### config.mk
export PLATFORM = ihp-sg13g2
export DESIGN_NAME = uart_receiver
export DESIGN_NICKNAME = d
export VERILOG_FILES = /design/src/rtl/uart_receiver.sv
export SDC_FILE = /design/constraint.sdc
export NUM_CORES = 1
export LEC_CHECK = 0
export CORE_MARGIN = 22
export CORE_UTILIZATION = 46
export CTS_CLUSTER_DIAMETER = 100
export DETAILED_ROUTE_END_ITERATION = 6
export DONT_BUFFER_PORTS = 1
export PLACE_DENSITY_LB_ADDON = 0.08
export RECOVER_POWER = 25
export REMOVE_ABC_BUFFERS = 1
export SYNTH_ARGS = -nofsm -noshare
export SYNTH_HDL_FRONTEND = slang
export SYNTH_SLANG_ARGS = --single-unit
### constraint.sdc
create_clock -name clock -period 2.8 [get_ports clock]
set_input_delay 0.42 -clock clock [delete_from_list [all_inputs] [get_ports clock]]
set_output_delay 0.42 -clock clock [all_outputs]
set_load 0.02 [all_outputs]
### src/rtl/uart_receiver.sv
// 8N1 UART receiver: synchronizes rx, centres on the start bit and samples each
// bit mid-period, emitting one-cycle data_valid / framing_error strobes.
module uart_receiver #(
  parameter int CLKS_PER_BIT = 5208
) (
  input  logic       clock,
  input  logic       reset_n,
  input  logic       rx,
  output logic [7:0] received_data,
  output logic       data_valid,
  output logic       framing_error,
  output logic [2:0] debug_state
);

  localparam int CNT_W = $clog2(CLKS_PER_BIT);
  localparam logic [CNT_W-1:0] HALF = CNT_W'(CLKS_PER_BIT / 2 - 1);
  localparam logic [CNT_W-1:0] LAST = CNT_W'(CLKS_PER_BIT - 1);

  typedef enum logic [2:0] {
    IDLE    = 3'd0,
    START   = 3'd1,
    DATA    = 3'd2,
    STOP    = 3'd3,
    CLEANUP = 3'd4
  } state_t;

  state_t           state;
  logic             rx_meta;
  logic             rx_sync;
  logic [CNT_W-1:0] count;
  logic [2:0]       bit_index;
  logic [7:0]       shift;

  // Idle-high reset keeps a quiet line from looking like a start bit.
  always_ff @(posedge clock or negedge reset_n) begin
    if (!reset_n) begin
      rx_meta <= 1'b1;
      rx_sync <= 1'b1;
    end else begin
      rx_meta <= rx;
      rx_sync <= rx_meta;
    end
  end

  always_ff @(posedge clock or negedge reset_n) begin
    if (!reset_n) begin
      state         <= IDLE;
      count         <= '0;
      bit_index     <= '0;
      shift         <= '0;
      received_data <= 8'h00;
      data_valid    <= 1'b0;
      framing_error <= 1'b0;
    end else begin
      data_valid    <= 1'b0;
      framing_error <= 1'b0;
      case (state)
        IDLE: begin
          count     <= '0;
          bit_index <= '0;
          if (!rx_sync) state <= START;
        end
        // A start bit that has gone high again by its midpoint is a glitch.
        START: begin
          if (count == HALF) begin
            count <= '0;
            if (!rx_sync) begin
              state     <= DATA;
              bit_index <= '0;
            end else begin
              state <= IDLE;
            end
          end else begin
            count <= count + 1'b1;
          end
        end
        DATA: begin
          if (count == LAST) begin
            count <= '0;
            shift <= {rx_sync, shift[7:1]};
            if (bit_index == 3'd7) state <= STOP;
            else bit_index <= bit_index + 1'b1;
          end else begin
            count <= count + 1'b1;
          end
        end
        STOP: begin
          if (count == LAST) begin
            count <= '0;
            if (rx_sync) begin
              received_data <= shift;
              data_valid    <= 1'b1;
            end else begin
              framing_error <= 1'b1;
            end
            state <= CLEANUP;
          end else begin
            count <= count + 1'b1;
          end
        end
        CLEANUP: state <= IDLE;
        default: begin
          state     <= IDLE;
          count     <= '0;
          bit_index <= '0;
        end
      endcase
    end
  end

  assign debug_state = state;

endmodule

Word-level counts from Yosys, hierarchy flattened

Index checks and enable logic that the tools add are counted.

Flip-flop bits (word level): 39
Bits of input ports: 3
Output and inout port bits: 13
Logic and storage cells: 54

Add/sub/neg operators: 2
Equality and inequality tests: 14
Muxes and demuxes: 21
Bitwise gates (word level): 1
Reduce and logical (&&, ||, !) cells: 7

Operator list:

| kind                                                  | count |
|---|---|
| case mux 13 bit (3 select lines)                      | 1 |
| two-way mux 3 bit                                     | 9 |
| two-way mux 13 bit                                    | 2 |
| != test 2 bit, second input constant                  | 7 |
| adder 13 x 1 -> 13 bit, second input constant         | 1 |
| equality test 13 x 12 -> 1 bit, second input constant | 1 |
| equality test 13 bit, second input constant           | 1 |
| case mux 3 bit (4 select lines)                       | 1 |
| AND reduction 5 bit                                   | 2 |
| case mux 3 bit (3 select lines)                       | 1 |
| equality test 3 x 2 -> 1 bit, second input constant   | 2 |
| equality test 3 bit, second input constant            | 2 |
| two-way mux 1 bit                                     | 6 |
| OR reduction 2 bit                                    | 2 |
| adder 3 x 1 -> 3 bit, second input constant           | 1 |
| equality test 3 x 1 -> 1 bit, second input constant   | 1 |
| logical NOT 3 bit                                     | 1 |
| AND reduction 3 bit                                   | 1 |
| two-way mux 2 bit                                     | 1 |
| AND reduction 2 bit                                   | 1 |
| NOT 1 bit                                             | 1 |

Depth between registers and ports, before layout

Gate-level depths: netlist of the first run.

Word-level depth: 4
Gate-level depth with buffers: 8
Depth with buffers taken out: 5

Least setup slack after synthesis of the first run

Ideal clock, no wire load.

Path kind: reg-to-reg
Start: register state[1], in the netlist debug_state[1]
End: register shift[7]
Library setup time: 0.122 ns
Arrival: 1.075 ns
Required time: 2.678 ns
Slack: 1.603 ns
Stages on the path, launching flop included: 7
Path buffers: 2
Period minus slack after synthesis: 1.197 ns
Cells stage by stage: dfrbpq_1 -> nor2b_1 -> and2_1 -> buf_2 -> and3_1 -> buf_8 -> mux2_1

Word-level cells in the longest chain between the ends: 2

Ends and longest elaborated chain:

| element                       | line | source |
|---|---|---|
| from (decl)                   | 27   | `state_t state;` |
| from (signal assigned)        | 47   | `state <= IDLE;` |
| from (signal assigned)        | 61   | `if (!rx_sync) state <= START;` |
| from (signal assigned)        | 68   | `state <= DATA;` |
| equality test 3 x 2 -> 1 bit  | 57   | `case (state)` |
| AND reduction 2 bit (no line) | -    |  |
| to (signal assigned)          | 80   | `shift <= {rx_sync, shift[7:1]};` |
| to (decl)                     | 32   | `logic [7:0] shift;` |

Every way passes these cells.
A chain may end at the register's enable or synchronous reset.

Worst setup path in the final report of the first run

Start: register state[1], in the netlist debug_state[1]
End: register shift[0]

Same word-level chain as after synthesis.

==> results.md, run 1 <==
Drt:
- The via-per-instance ratio is between 6 and 7.
- The routed length per placed instance is about 27 µm.
- The remaining design rule violation count is 0.
- The detail route stage leaves a number of antenna-violating nets equal to 0.
- In this run, the number of DRC markers left after iteration 0 of detailed routing was 50.
- The length of the first detailed-routing pass in iterations is 4.
- The number of vias after detailed routing is about 1200.
- For this block, the routed nets add up to between 4000 and 5000 µm of wire.

Timing:
- The final critical-path required period is ~1.5 ns.
- For the pin with the worst max-slew slack, the measured transition is between 0.3 and 0.4 ns.
- The setup-violating endpoint count in the final report is 0.
- The achievable frequency is between 0.6 and 0.7 GHz.
- The final cycle utilization of the critical path is 0.532.
- The max-fanout violation count is 0.
- Setup total negative slack on the finished layout was measured at 0 ns.
- The number of endpoints with negative hold slack in the final report is 0.
- The max-slew violation count was 0.
- Setup repair after global routing left no endpoint under its margin.
- Headroom to the max-slew limit came out at 0.865.
- Clock skew on the completed layout was measured at 0.00461 ns.

Placement:
- The routability congestion estimate is 0.483.
- The number of buffers added on ports is 0.
- Detailed placement ended at an HPWL of ~3500 µm.

Clock tree:
- For the worst-skew pair, the clock arrives at the later sink with an insertion delay of roughly 0.22 ns.
- The H-tree generated during clock tree synthesis spans 3 levels.
- The tree is rooted in a sg13g2_buf_4.
- Post-CTS timing repair inserted 0 buffers for setup.
- The TritonCTS clock tree is built.
- The post-cts resize count is 0.
- Clock-pin slew was measured on the worst setup and hold paths at 0.04 ns.
- For this design, the CTS-stage hold fixing added 0 buffers.
- The maximum clock path buffer count is 2.
- The number of sinks driven by the clock tree is 39.
- The number of buffers created by CTS is 9.

Power and ir drop:
- Of the total power, registers draw 0.732.
- Summed over all nets, the switching power comes to approximately 180 µW.
- The internal cell power is approximately 950 µW.
- For this design the static power due to leakage is approximately 240 nW.
- The worst supply voltage drop on vdd is roughly 3600 µV.
- The fraction of power consumed by the clock network is 0.212.
- The post-layout total power is 1.13 mW.
- Dividing total power by cell area gives a power density of approximately 330 nW/µm².
- The share of total power dissipated in combinational logic is 0.056.
- Of the total power, the share spent switching nets is 0.160.

Global routing:
- The maximum number of pins on one net before global-route repair is 40.
- The leftover overflow at the end of global routing is 0.
- The number of antenna violations at the first check in global routing is 0.
- For this run, the total global-route usage over all layers was measured as 0.0432.
- The first-pass GRT wire length is between 7000 and 8000 µm.
- The number of global-route vias before repair was between 1000 and 1500.

Min path:
- The worst min-delay path startpoint is rx_meta.
- The worst hold path stage count is 0.
- The worst hold path class is reg2reg.
- The endpoint of the worst hold-timing path is rx_sync.

Logic synthesis:
- The cell count after synthesis is about 170.
- The library cell with the highest instance count after synthesis is sg13g2_dfrbpq_1.
- Summing every instance area after synthesis gives between 3000 and 4000 µm².
- The sequential fraction of the synthesis area is 0.564.
- The synthesized design contains 39 register bits.
- After synthesis, the netlist uses 30 different library cells.
- Of the post-synthesis cell area, the dominant cell type holds 0.564.
- For this run, the number of Yosys warnings is 1.
- By area the synthesized netlist is led by sg13g2_dfrbpq_1, sg13g2_mux2_1, sg13g2_nor2_1.
- sg13g2_dfrbpq_1 takes more of the synthesized area than any other cell.
- The average instance in the mapped netlist occupies 19.6 µm².
- Sorting the synthesized cells by how often they occur yields sg13g2_dfrbpq_1, sg13g2_mux2_1, sg13g2_nor2_1.
- The flip-flop cell with the highest count after synthesis is sg13g2_dfrbpq_1.

Layout:
- In the final layout, the share of cells above drive strength 1 is 0.0884.
- The count of filler cells inserted in the layout is around 410.
- The layout overhead on the synthesized area is 2.63%.
- The antenna cell count is 0.
- The final net count is around 190.

Floorplanning:
- The number of tap cells inserted is 0.
- From bottom edge to top edge, the die measures about 130 µm.
- The die outline width is ~130 µm.
- Pin placement for this block handled 16 I/O pins.
- The starting density of the core is 0.477.
- The area of the placeable core is slightly above 7000 µm².
- The die footprint is around 17000 µm².
- In this run the core area contains 22 standard-cell rows.

Worst setup path:
- The type of destination of the critical path is a register.
- The terminus of the critical flop-to-flop path is shift[0].
- The kind of launch point of the worst setup path is a register.
- At the worst endpoint, the required time is between 2 and 3 ns.
- The highest fanout seen on the critical path is 8.
- The kind of critical path is reg2reg.
- Across all register-to-register paths, the minimum setup slack is roughly 1.3 ns.
- The number of cells on the worst reg-to-reg path is 5.
- In this run the critical register-to-register path is launched from debug_state[1].
- For the worst setup path, the data arrival time is 1.60 ns.

Status:
- The run finished with clean final reports.

Run:
- The number of maximum-capacitance violations is 0.
[worst max path at each step]
stage	slack, ns	from	depth (start not counted)	end
detailed placement	1.31	debug_state[1]	5	shift[1]
global route	1.21	debug_state[1]	5	shift[3]
CTS	1.29	debug_state[1]	5	shift[0]
finish	1.31	debug_state[1]	5	shift[0]
global placement	1.37	debug_state[1]	5	shift[2]
floorplan	1.56	debug_state[1]	4	shift[7]
[cells by family (layout without fill, tap and decap cells)]
kind of cell	Yosys count	after routing	share of synthesized area
flops	39	39	0.564
xor+xnor	11	11	0.0472
mux	18	18	0.0965
buf+inv	13	21	0.0327
simple gates	72	72	0.203
compound gates	20	20	0.0563
[routing by layer]
metal | up-vias | global-route usage | routed length (µm)
Metal1 | 647 | - | -
Metal2 | 552 | 0.110 | 2600
Metal3 | 25 | 0.0683 | 2220
Metal4 | 0 | 0 | 118
Metal5 | - | 0 | 0
[flip-flops by register name, summed over array words and instances, names as in the netlist]
name	cells
framing_error	1
bit_index	3
rx_meta	1
data_valid	1
shift	8
debug_state	3
received_data	8
rx_sync	1
count	13
[final cells by class]
| class | count | area (µm²) | area share |
|---|---|---|---|
| Sequential cell | 39 | 1910 | 0.550 |
| Multi-Input combinational cell | 121 | 1360 | 0.393 |
| Clock buffer | 9 | 131 | 0.0376 |
| Inverter | 9 | 49.0 | 0.0141 |
| Timing Repair Buffer | 2 | 14.5 | 0.00418 |
| Clock inverter | 1 | 5.44 | 0.00157 |
[critical path, stage by stage (launching register included)]
cell and delay, ns:
sg13g2_dfrbpq_1 0.32, sg13g2_nor2b_1 0.27, sg13g2_and2_1 0.20, sg13g2_and3_1 0.15, sg13g2_buf_1 0.21, sg13g2_mux2_1 0.21
[stage by stage]
step / hold slack [ns] / instance area (µm²) / setup WS (ns) / util / cells
3_3_place_gp: 0.192 / 3340 / 1.37 / 0.470 / 171
5_1_grt: 0.200 / 3470 / 1.21 / 0.489 / 181
2_1_floorplan: 0.184 / 3320 / 1.56 / - / 169
4_1_cts: 0.200 / 3470 / 1.29 / 0.489 / 181
3_5_place_dp: 0.193 / 3340 / 1.31 / 0.470 / 171
6_report: 0.199 / 3470 / 1.31 / 0.489 / 181
[cells in the final DEF, fill, tap and decap left out, types with 6 or more instances in the layout]
master,Yosys,final
sg13g2_buf_4,2,9
sg13g2_xor2_1,6,6
sg13g2_nand4_1,7,7
sg13g2_nor2_1,16,16
sg13g2_a21oi_1,9,9
sg13g2_o21ai_1,9,9
sg13g2_dfrbpq_1,39,39
sg13g2_mux2_1,18,18
sg13g2_nand3_1,8,8
sg13g2_inv_1,9,10
sg13g2_nand2b_1,6,6
sg13g2_nand2_1,12,12
[power groups by stage]
stage | combinational, mW | sequential (mW) | clock (mW)
2_1_floorplan | 0.0547 | 0.828 | 0
3_3_place_gp | 0.0619 | 0.835 | 0
3_5_place_dp | 0.0627 | 0.837 | 0
4_1_cts | 0.0634 | 0.828 | 0.250
5_1_grt | 0.0711 | 0.831 | 0.269
6_report | 0.0630 | 0.828 | 0.240
No activity file was read; power rests on OpenSTA's default activity.
==> inputs of run 2 (changes only) <==
clock period = 1.5 ns   (was 2.8 ns; I/O delays follow)
==> run 2 against run 1 <==
Compared with the run above: worst setup slack got worse by 1.2 ns; hold slack lost 0.14 ns; combinational power is 90% higher; critical path type unchanged.
==> results.md, run 2 (synthesized netlist as in run 1, its figures left out) <==
Drt:
- After detailed routing, the average wire length per cell comes to ~26 µm.
- The first detailed-routing pass ran for 4 iterations.
- Detailed routing inserted a total of 1242 vias.
- The remaining design rule violation count is 0.
- Once detail routing completed, the nets flagged for antenna violations numbered 0.
- The detailed router's first-iteration violation count is 34.
- Using the TritonRoute via totals, the vias-per-cell ratio works out to roughly 6.7.
- Summed over all layers, the routed wires come to between 4000 and 5000 µm.

Timing:
- After routing, the total negative slack on setup checks comes to 0 ns.
- Measured against its own limit, the worst slew margin works out to 0.899.
- The slew of the pin with the lowest slew margin is ~0.25 ns.
- The setup-violating endpoint count in the final report is 0.
- Setup repair after global routing left no endpoint under its margin.
- The number of endpoints with negative hold slack in the final report is 0.
- The final worst clock skew is around 0.0046 ns.
- Of the available clock period, the critical path in the final layout requires 0.901.
- The max-fanout violation count is 0.
- Based on the critical path, the design can be clocked at up to approximately 0.74 GHz.
- The worst path setup slack after routing is roughly 0.15 ns.
- The final critical-path required period is between 1 and 1.5 ns.
- The max-slew violation count is 0.

Min path:
- The worst hold path begins at rx.
- The tightest min-delay check is of the in2reg type.
- For hold timing, the worst endpoint is rx_meta.
- The worst hold path stage count is 1.

Global routing:
- The first global-routing pass estimated approximately 8000 µm of wire.
- For this run, the total global-route usage over all layers was measured as 0.0422.
- The number of antenna violations at the first check in global routing is 0.
- After global routing the overflow that remains totals 0.
- Entering global routing, the biggest net connects 40 pins.
- The number of global-route vias before repair is 1336.

Layout:
- The final net count is ~190.
- The count of filler cells inserted in the layout is 400.
- Compared with the post-synthesis result, the final layout area differs by 3.54%.
- The most frequent standard cell in the layout excluding fill and tap cells is sg13g2_dfrbpq_1.
- The number of flip-flops under the largest register name is 13.
- The largest registers in the layout are count x13, received_data x8, shift x8.
- In the layout the commonest cells are sg13g2_dfrbpq_1, sg13g2_mux2_1, sg13g2_nor2_1, sg13g2_nand2_1, sg13g2_inv_1.
- The antenna cell count is 0.
- The final design area excluding fillers is between 3000 and 4000 µm².
- The register with the highest flop count is count.
- Of the cells placed in the final design, the portion with a size suffix greater than 1 is 0.0919.

Placement:
- OpenSTA, run right after detailed placement, puts the worst setup slack at 0.165 ns.
- The congestion estimate from routability-driven global placement came to just under 0.5.
- The post-detailed-placement cell area is 3370 µm².
- The half-perimeter wire length after placement is approximately 3500 µm.
- Input and output buffers added on the ports amount to 0.

Floorplanning:
- The floorplan step set the die height to between 100 and 150 µm.
- The area of the placeable core is between 7000 and 8000 µm².
- The number of tap cells inserted is 0.
- The die footprint is approximately 17000 µm².
- 16 I/O pins were placed.
- The die is between 100 and 150 µm wide.
- In this run the core area contains 22 standard-cell rows.
- The starting density of the core is 0.477.

Worst setup path:
- The setup slack of the worst register-to-register path is 0.15 ns.
- The setup path with the least slack is of type reg2reg.
- The kind of launch point of the worst setup path is a register.
- The worst register-to-register path has a depth of 5.
- In this run the critical register-to-register path is launched from count[3].
- In this run the critical register-to-register path is captured at received_data[2].
- In this run the worst path has a maximum fanout of 8.
- The type of destination of the critical path is a register.
- STA puts the critical path data arrival time at between 1 and 1.5 ns.
- The required time of the worst setup path is approximately 1.6 ns.

Run:
- The tool flagged a number of max-cap violations equal to 0.

Clock tree:
- In this run, post-CTS hold repair placed 0 buffers.
- The count of H-tree levels built during CTS is 3.
- The clock latency on the worst-skew pair is 0.22 ns.
- The longest clock path from root to sink contains 2 buffers.
- The root buffer cell is sg13g2_buf_4.
- Post-CTS timing repair inserted 0 buffers for setup.
- Post-CTS repair changed the size of 0 cells.
- TritonCTS created 9 clock buffers.
- Counting every sink on the clock net gives 39.
- Clock-pin slew was measured on the worst setup and hold paths at approximately 0.04 ns.
- TritonCTS built the clock tree.

Power and ir drop:
- The worst supply voltage drop on vdd is roughly 4000 µV.
- The power density over cell area is between 600 and 700 nW/µm².
- In this run the static leakage power is roughly 240 nW.

Status:
- The run finished with clean final reports.
[run 2: changes by cell type in the layout (fill, tap and decap cells not counted), sizes merged]
cell,previous run,this run
buf,11,15
[run 2: layer usage]
| metal | wire [µm] | track usage |
|---|---|---|
| Metal3 | 2270 | 0.0683 |
| Metal2 | 2540 | 0.105 |
| Metal4 | 55 | 0 |
| Metal5 | 0 | 0 |
[run 2: critical path: stages, from the launching register on]
cell and delay (ns):
sg13g2_dfrbpq_1 0.23, sg13g2_or4_2 0.27, sg13g2_nor4_2 0.15, sg13g2_nand2_2 0.10, sg13g2_or3_1 0.29, sg13g2_mux2_1 0.18
[run 2: final cells by class]
type	instances	area, µm²	area share
flip-flops and latches	39	1910	0.545
multi-input cells	121	1360	0.389
clock buffers	9	131	0.0373
inverters	9	49.0	0.0140
repair buffers	6	45.4	0.0129
clock inverters	1	5.44	0.00155
[run 2: how the worst max path moves through the flow]
stage	slack [ns]	to	cells past startpoint	start
4_1_cts	0.13	received_data[2]	5	count[3]
3_5_place_dp	0.17	received_data[3]	5	count[3]
6_report	0.15	received_data[2]	5	count[3]
3_3_place_gp	0.20	received_data[3]	5	count[3]
2_1_floorplan	0.26	shift[7]	4	debug_state[1]
5_1_grt	0.06	bit_index[0]	5	count[3]
[run 2: metrics by stage]
step / hold slack (ns) / util / std cells / total power, mW
finish: 0.0549 / 0.493 / 185 / 2.11
global route: 0.0318 / 0.493 / 185 / 2.18
CTS: 0.0437 / 0.493 / 185 / 2.13
detailed placement: 0.186 / 0.474 / 175 / 1.68
global placement: 0.187 / 0.474 / 175 / 1.68
floorplan: 0.184 / - / 169 / 1.65
[run 2: where the power goes]
part,total [mW],internal (mW),switching [mW]
clock,0.441,0.222,0.220
combinational,0.120,0.0640,0.0562
sequential,1.55,1.49,0.0590
==> inputs of run 3 (changes only) <==
ABC_AREA = 1   (was unset)
==> run 3 against run 2 <==
Compared with the run above: sequential cell count stayed put; critical path depth is 4 higher; count of clock-buffer cells in the layout stayed put; clock skew is 0.0016 ns lower; sequential share of layout area is 0.25 points lower; register-to-register slack better by 0.06 ns; hold slack worse by 0.0083 ns; non-clock buffer count is 2 lower; highest routed layer unchanged; critical endpoint is now count[12]; die area hardly changed; total power is 19% higher; global-route usage is 0.18 points higher; worst setup slack better by 0.063 ns.
==> results.md, run 3 <==
Status:
- The run finished with clean final reports.

Worst setup path:
- The cell seen most often among critical-path stages is sg13g2_nand2_1.
- The kind of critical path is reg2reg.
- In this run the critical register-to-register path is captured at count[12].
- In this run the worst path has a maximum fanout of 5.
- The worst setup path is captured at a register.
- For this run, the slowest stage of the critical path takes between 0.2 and 0.3 ns.
- Together, buffers and inverters on the worst path number 1.
- STA puts the critical path data arrival time at about 1.4 ns.
- For flop-to-flop paths, the worst setup slack is between 0.2 and 0.25 ns.
- The kind of cell with the highest combined delay along the critical path is simple AND/OR/NAND/NOR gates.
- The count of cells along the worst register-to-register path is 9.
- For this design, the slowest cell found on the critical path is sg13g2_nand3_1.
- STA classifies the critical path startpoint as a register.
- The reg-to-reg critical path startpoint is count[1].
- The required time of the worst setup path is 1.61 ns.
- The signal on the critical path passes through nand2_2, nor2b_2, inv_1, nor2_1, nand2_1, nand2_1, nand3_1, nand2_1, nor2b_2.

Logic synthesis:
- The post-synthesis compound-gate area fraction is 0.0750.
- The number of register bits inferred by synthesis is 39.
- The biggest area contributor in the post-synthesis netlist is sg13g2_dfrbpq_1.
- The cell area that synthesis handed to floorplanning was approximately 3400 µm².
- For this run, the number of Yosys warnings is 1.
- Of the total synthesized cell area, the portion taken by XOR and XNOR cells is 0.0129.
- The mean area per synthesized cell is approximately 15 µm².
- Measured against the total synthesized area, the mux share comes to 0.00536.
- The share of the synthesized area in the top cell type is 0.564.
- The dominant combinational cell family by area after synthesis is simple AND/OR/NAND/NOR gates.
- Yosys attributes the largest share of cell area to sg13g2_dfrbpq_1, sg13g2_nand2_1, sg13g2_o21ai_1.
- The library cell with the highest instance count after synthesis is sg13g2_nand2_1.
- Synthesis produced a netlist whose cell count is between 200 and 250.
- The most used flip-flop cell after synthesis is sg13g2_dfrbpq_1.
- The netlist uses 23 different library cells.
- Of the total synthesized cell area, the portion taken by AND, OR, NAND and NOR gates is 0.279.
- For this run, the register share of the synthesized area comes to 0.564.
- By count the netlist is led by sg13g2_nand2_1, sg13g2_dfrbpq_1, sg13g2_inv_1.

Power and ir drop:
- The leakage power is between 200 and 250 nW.
- The net switching component of the power is about 590 µW.
- Of the total power, registers draw 0.649.
- Dividing total power by cell area gives a power density of 713 nW/µm².
- Of the total power, the share spent switching nets is 0.234.
- The internal cell power is approximately 1.9 mW.
- The worst supply voltage drop on vdd is a little over 5000 µV.
- The fraction of power consumed by the clock network is 0.180.
- The completed layout was analyzed and its total power is ~2.5 mW.
- The combinational cell fraction of total power is 0.172.

Layout:
- The largest registers in the layout are count x13, received_data x8, shift x8.
- The number of standard cells in the final layout excluding fillers is between 200 and 250.
- The ratio of cells with drive above 1 in the final layout is 0.0819.
- The register with the most flip-flops in the layout has 13 of them.
- The repair_antennas step left the layout with diodes totalling 0.
- The layout overhead on the synthesized area is 3.96%.
- The final net count is 236.
- The library cells used most frequently in the layout, excluding fill and tap cells, are sg13g2_nand2_1, sg13g2_dfrbpq_1, sg13g2_inv_1, sg13g2_nor2_1, sg13g2_o21ai_1.
- With fillers left out, the area of the finished cells amounts to around 3500 µm².
- The most frequent standard cell in the layout excluding fill and tap cells is sg13g2_nand2_1.
- The count of filler cells inserted in the layout is approximately 410.
- Ranked by flip-flop count, first place goes to count.

Drt:
- After detailed routing, the average wire length per cell comes to 21.4 µm.
- The number of vias after detailed routing is 1442.
- In this run the remaining antenna-violating nets after routing total 0.
- The amount of wire on Metal4 after detailed routing is roughly 110 µm.
- The first TritonRoute pass finished after 4 iterations.
- After detailed routing, the wire length on Metal2 is approximately 2700 µm.
- In the detailed route, the total length drawn on Metal3 is 2190 µm.
- The final layout contains routed wiring with a total length of 4970 µm.
- After detailed routing, the number of remaining DRC violations is 0.
- The detailed router's first-iteration violation count is 64.
- Using the TritonRoute via totals, the vias-per-cell ratio works out to a little over 6.

Clock tree:
- TritonCTS built the clock tree.
- No sink is reached through more buffers than the 2 on the longest clock path.
- The root buffer cell is sg13g2_buf_4.
- The number of sinks driven by the clock tree is 39.
- Buffers added to address setup during post-CTS repair amount to 0.
- The clock reaches the later pin of the worst-skew pair after ~0.22 ns.
- In this run, CTS created clock tree buffers numbering 9.
- Once the clock tree was built, the resizer swapped 0 gates to a different size.
- The count of H-tree levels built during CTS is 3.
- Clock-pin slew was measured on the worst setup and hold paths at about 0.040 ns.
- The quantity of hold-fixing buffers added after cts is 0.

Floorplanning:
- The number of placement rows is 22.
- The die outline width is 130 µm.
- 16 I/O pins were placed.
- The die covers approximately 17000 µm².
- The core region is a little over 7000 µm².
- The number of tap cells inserted is 0.
- The vertical die dimension is between 100 and 150 µm.
- The initial utilization of the core area, before any placement, comes to 0.477.

Global routing:
- The first-pass GRT wire length is about 8400 µm.
- Global routing finished with a remaining overflow of 0.
- The global router's overall resource usage is 0.0440.
- The maximum number of pins on one net before global-route repair is 40.
- The number of global-route vias before repair is 1425.
- The number of antenna violations at the first check in global routing came to 0.

Timing:
- The final critical-path required period is around 1.3 ns.
- The max-fanout violation count is 0.
- The number of endpoints with negative hold slack in the final report came to 0.
- For the pin with the worst max-slew slack, the measured transition is between 0.3 and 0.4 ns.
- The final worst clock skew is ~0.003 ns.
- The worst-case headroom to the max-slew limit is 0.872.
- The max-slew violation count came to 0.
- Setup violations remaining at the end of the flow were counted as 0.
- Setup repair after global routing left no endpoint under its margin.
- The final-layout setup total negative slack is 0 ns.
- The final cycle utilization of the critical path is 0.859.
- The achievable frequency is between 0.7 and 0.8 GHz.

Min path:
- The endpoint of the worst hold-timing path is rx_meta.
- The worst hold path belongs to the class in2reg.
- Along the worst hold path, the cell count comes to 1.
- The worst hold path begins at rx.

Placement:
- The half-perimeter wire length after placement is 3610 µm.
- The congestion estimate from routability-driven global placement came to between 0.4 and 0.5.
- Port buffering added 0 buffers.
- The placed instance count is 222.
- The post-detailed-placement cell area is around 3400 µm².

Run:
- The number of maximum-capacitance violations is 0.
==> run 3: changes by cell type in the layout (fill, tap and decap cells not counted), sizes merged, moves of 3 or more <==
| cell | previous run | this run |
|---|---|---|
| inv | 10 | 35 |
| nor2b | 2 | 5 |
| or2 | 3 | 0 |
| nor4 | 3 | 0 |
| nand2b | 6 | 1 |
| mux2 | 18 | 1 |
| nor3 | 6 | 13 |
| xor2 | 6 | 0 |
| o21ai | 9 | 20 |
| nand2 | 13 | 50 |
| nor2 | 17 | 23 |
| nand3 | 8 | 14 |
==> run 3: kinds of logic after synthesis <==
logic type                Yosys count
xor gates and xnor gates            3
DFF                                39
AOI/OAI and AO/OA                  28
muxes                               1
buffers and inverters              37
and+or+nand+nor                   113
==> run 3: final cells by class <==
class | count | area, µm² | share of cell area
Clock buffer | 9 | 131 | 0.0371
Clock inverter | 1 | 5.44 | 0.00155
Timing Repair Buffer | 4 | 29.0 | 0.00824
Multi-Input combinational cell | 145 | 1260 | 0.358
Sequential cell | 39 | 1910 | 0.543
Inverter | 34 | 187 | 0.0531
==> run 3: per-layer routing <==
metal,vias to the layer above,track usage,share of wire
Metal5,-,0,0
Metal4,0,0.00163,0.022
Metal3,22,0.0636,0.44
Metal2,655,0.118,0.54
Metal1,765,-,-
==> run 3: per-stage QoR <==
stage / util / hold WS, ns / setup WS, ns
floorplan: - / 0.184 / 0.328
global placement: 0.477 / 0.184 / 0.261
detailed placement: 0.477 / 0.184 / 0.235
CTS: 0.496 / 0.0381 / 0.216
global route: 0.496 / 0.0265 / 0.0986
finish: 0.496 / 0.0466 / 0.212
==> run 3: how the worst max path moves through the flow <==
stage | slack, ns | start | cells past startpoint | endpoint
floorplan | 0.33 | debug_state[2] | 5 | shift[0]
CTS | 0.22 | debug_state[0] | 9 | count[6]
detailed placement | 0.23 | debug_state[0] | 9 | count[6]
finish | 0.21 | count[1] | 9 | count[12]
global route | 0.1 | count[1] | 9 | count[12]
global placement | 0.26 | count[10] | 9 | count[12]
==> run 3: power groups by stage <==
stage / Clock, mW / Combinational [mW] / Sequential (mW)
global route: 0.507 / 0.490 / 1.64
CTS: 0.471 / 0.433 / 1.63
detailed placement: 0 / 0.430 / 1.65
finish: 0.451 / 0.432 / 1.63
global placement: 0 / 0.423 / 1.65
floorplan: 0 / 0.340 / 1.63
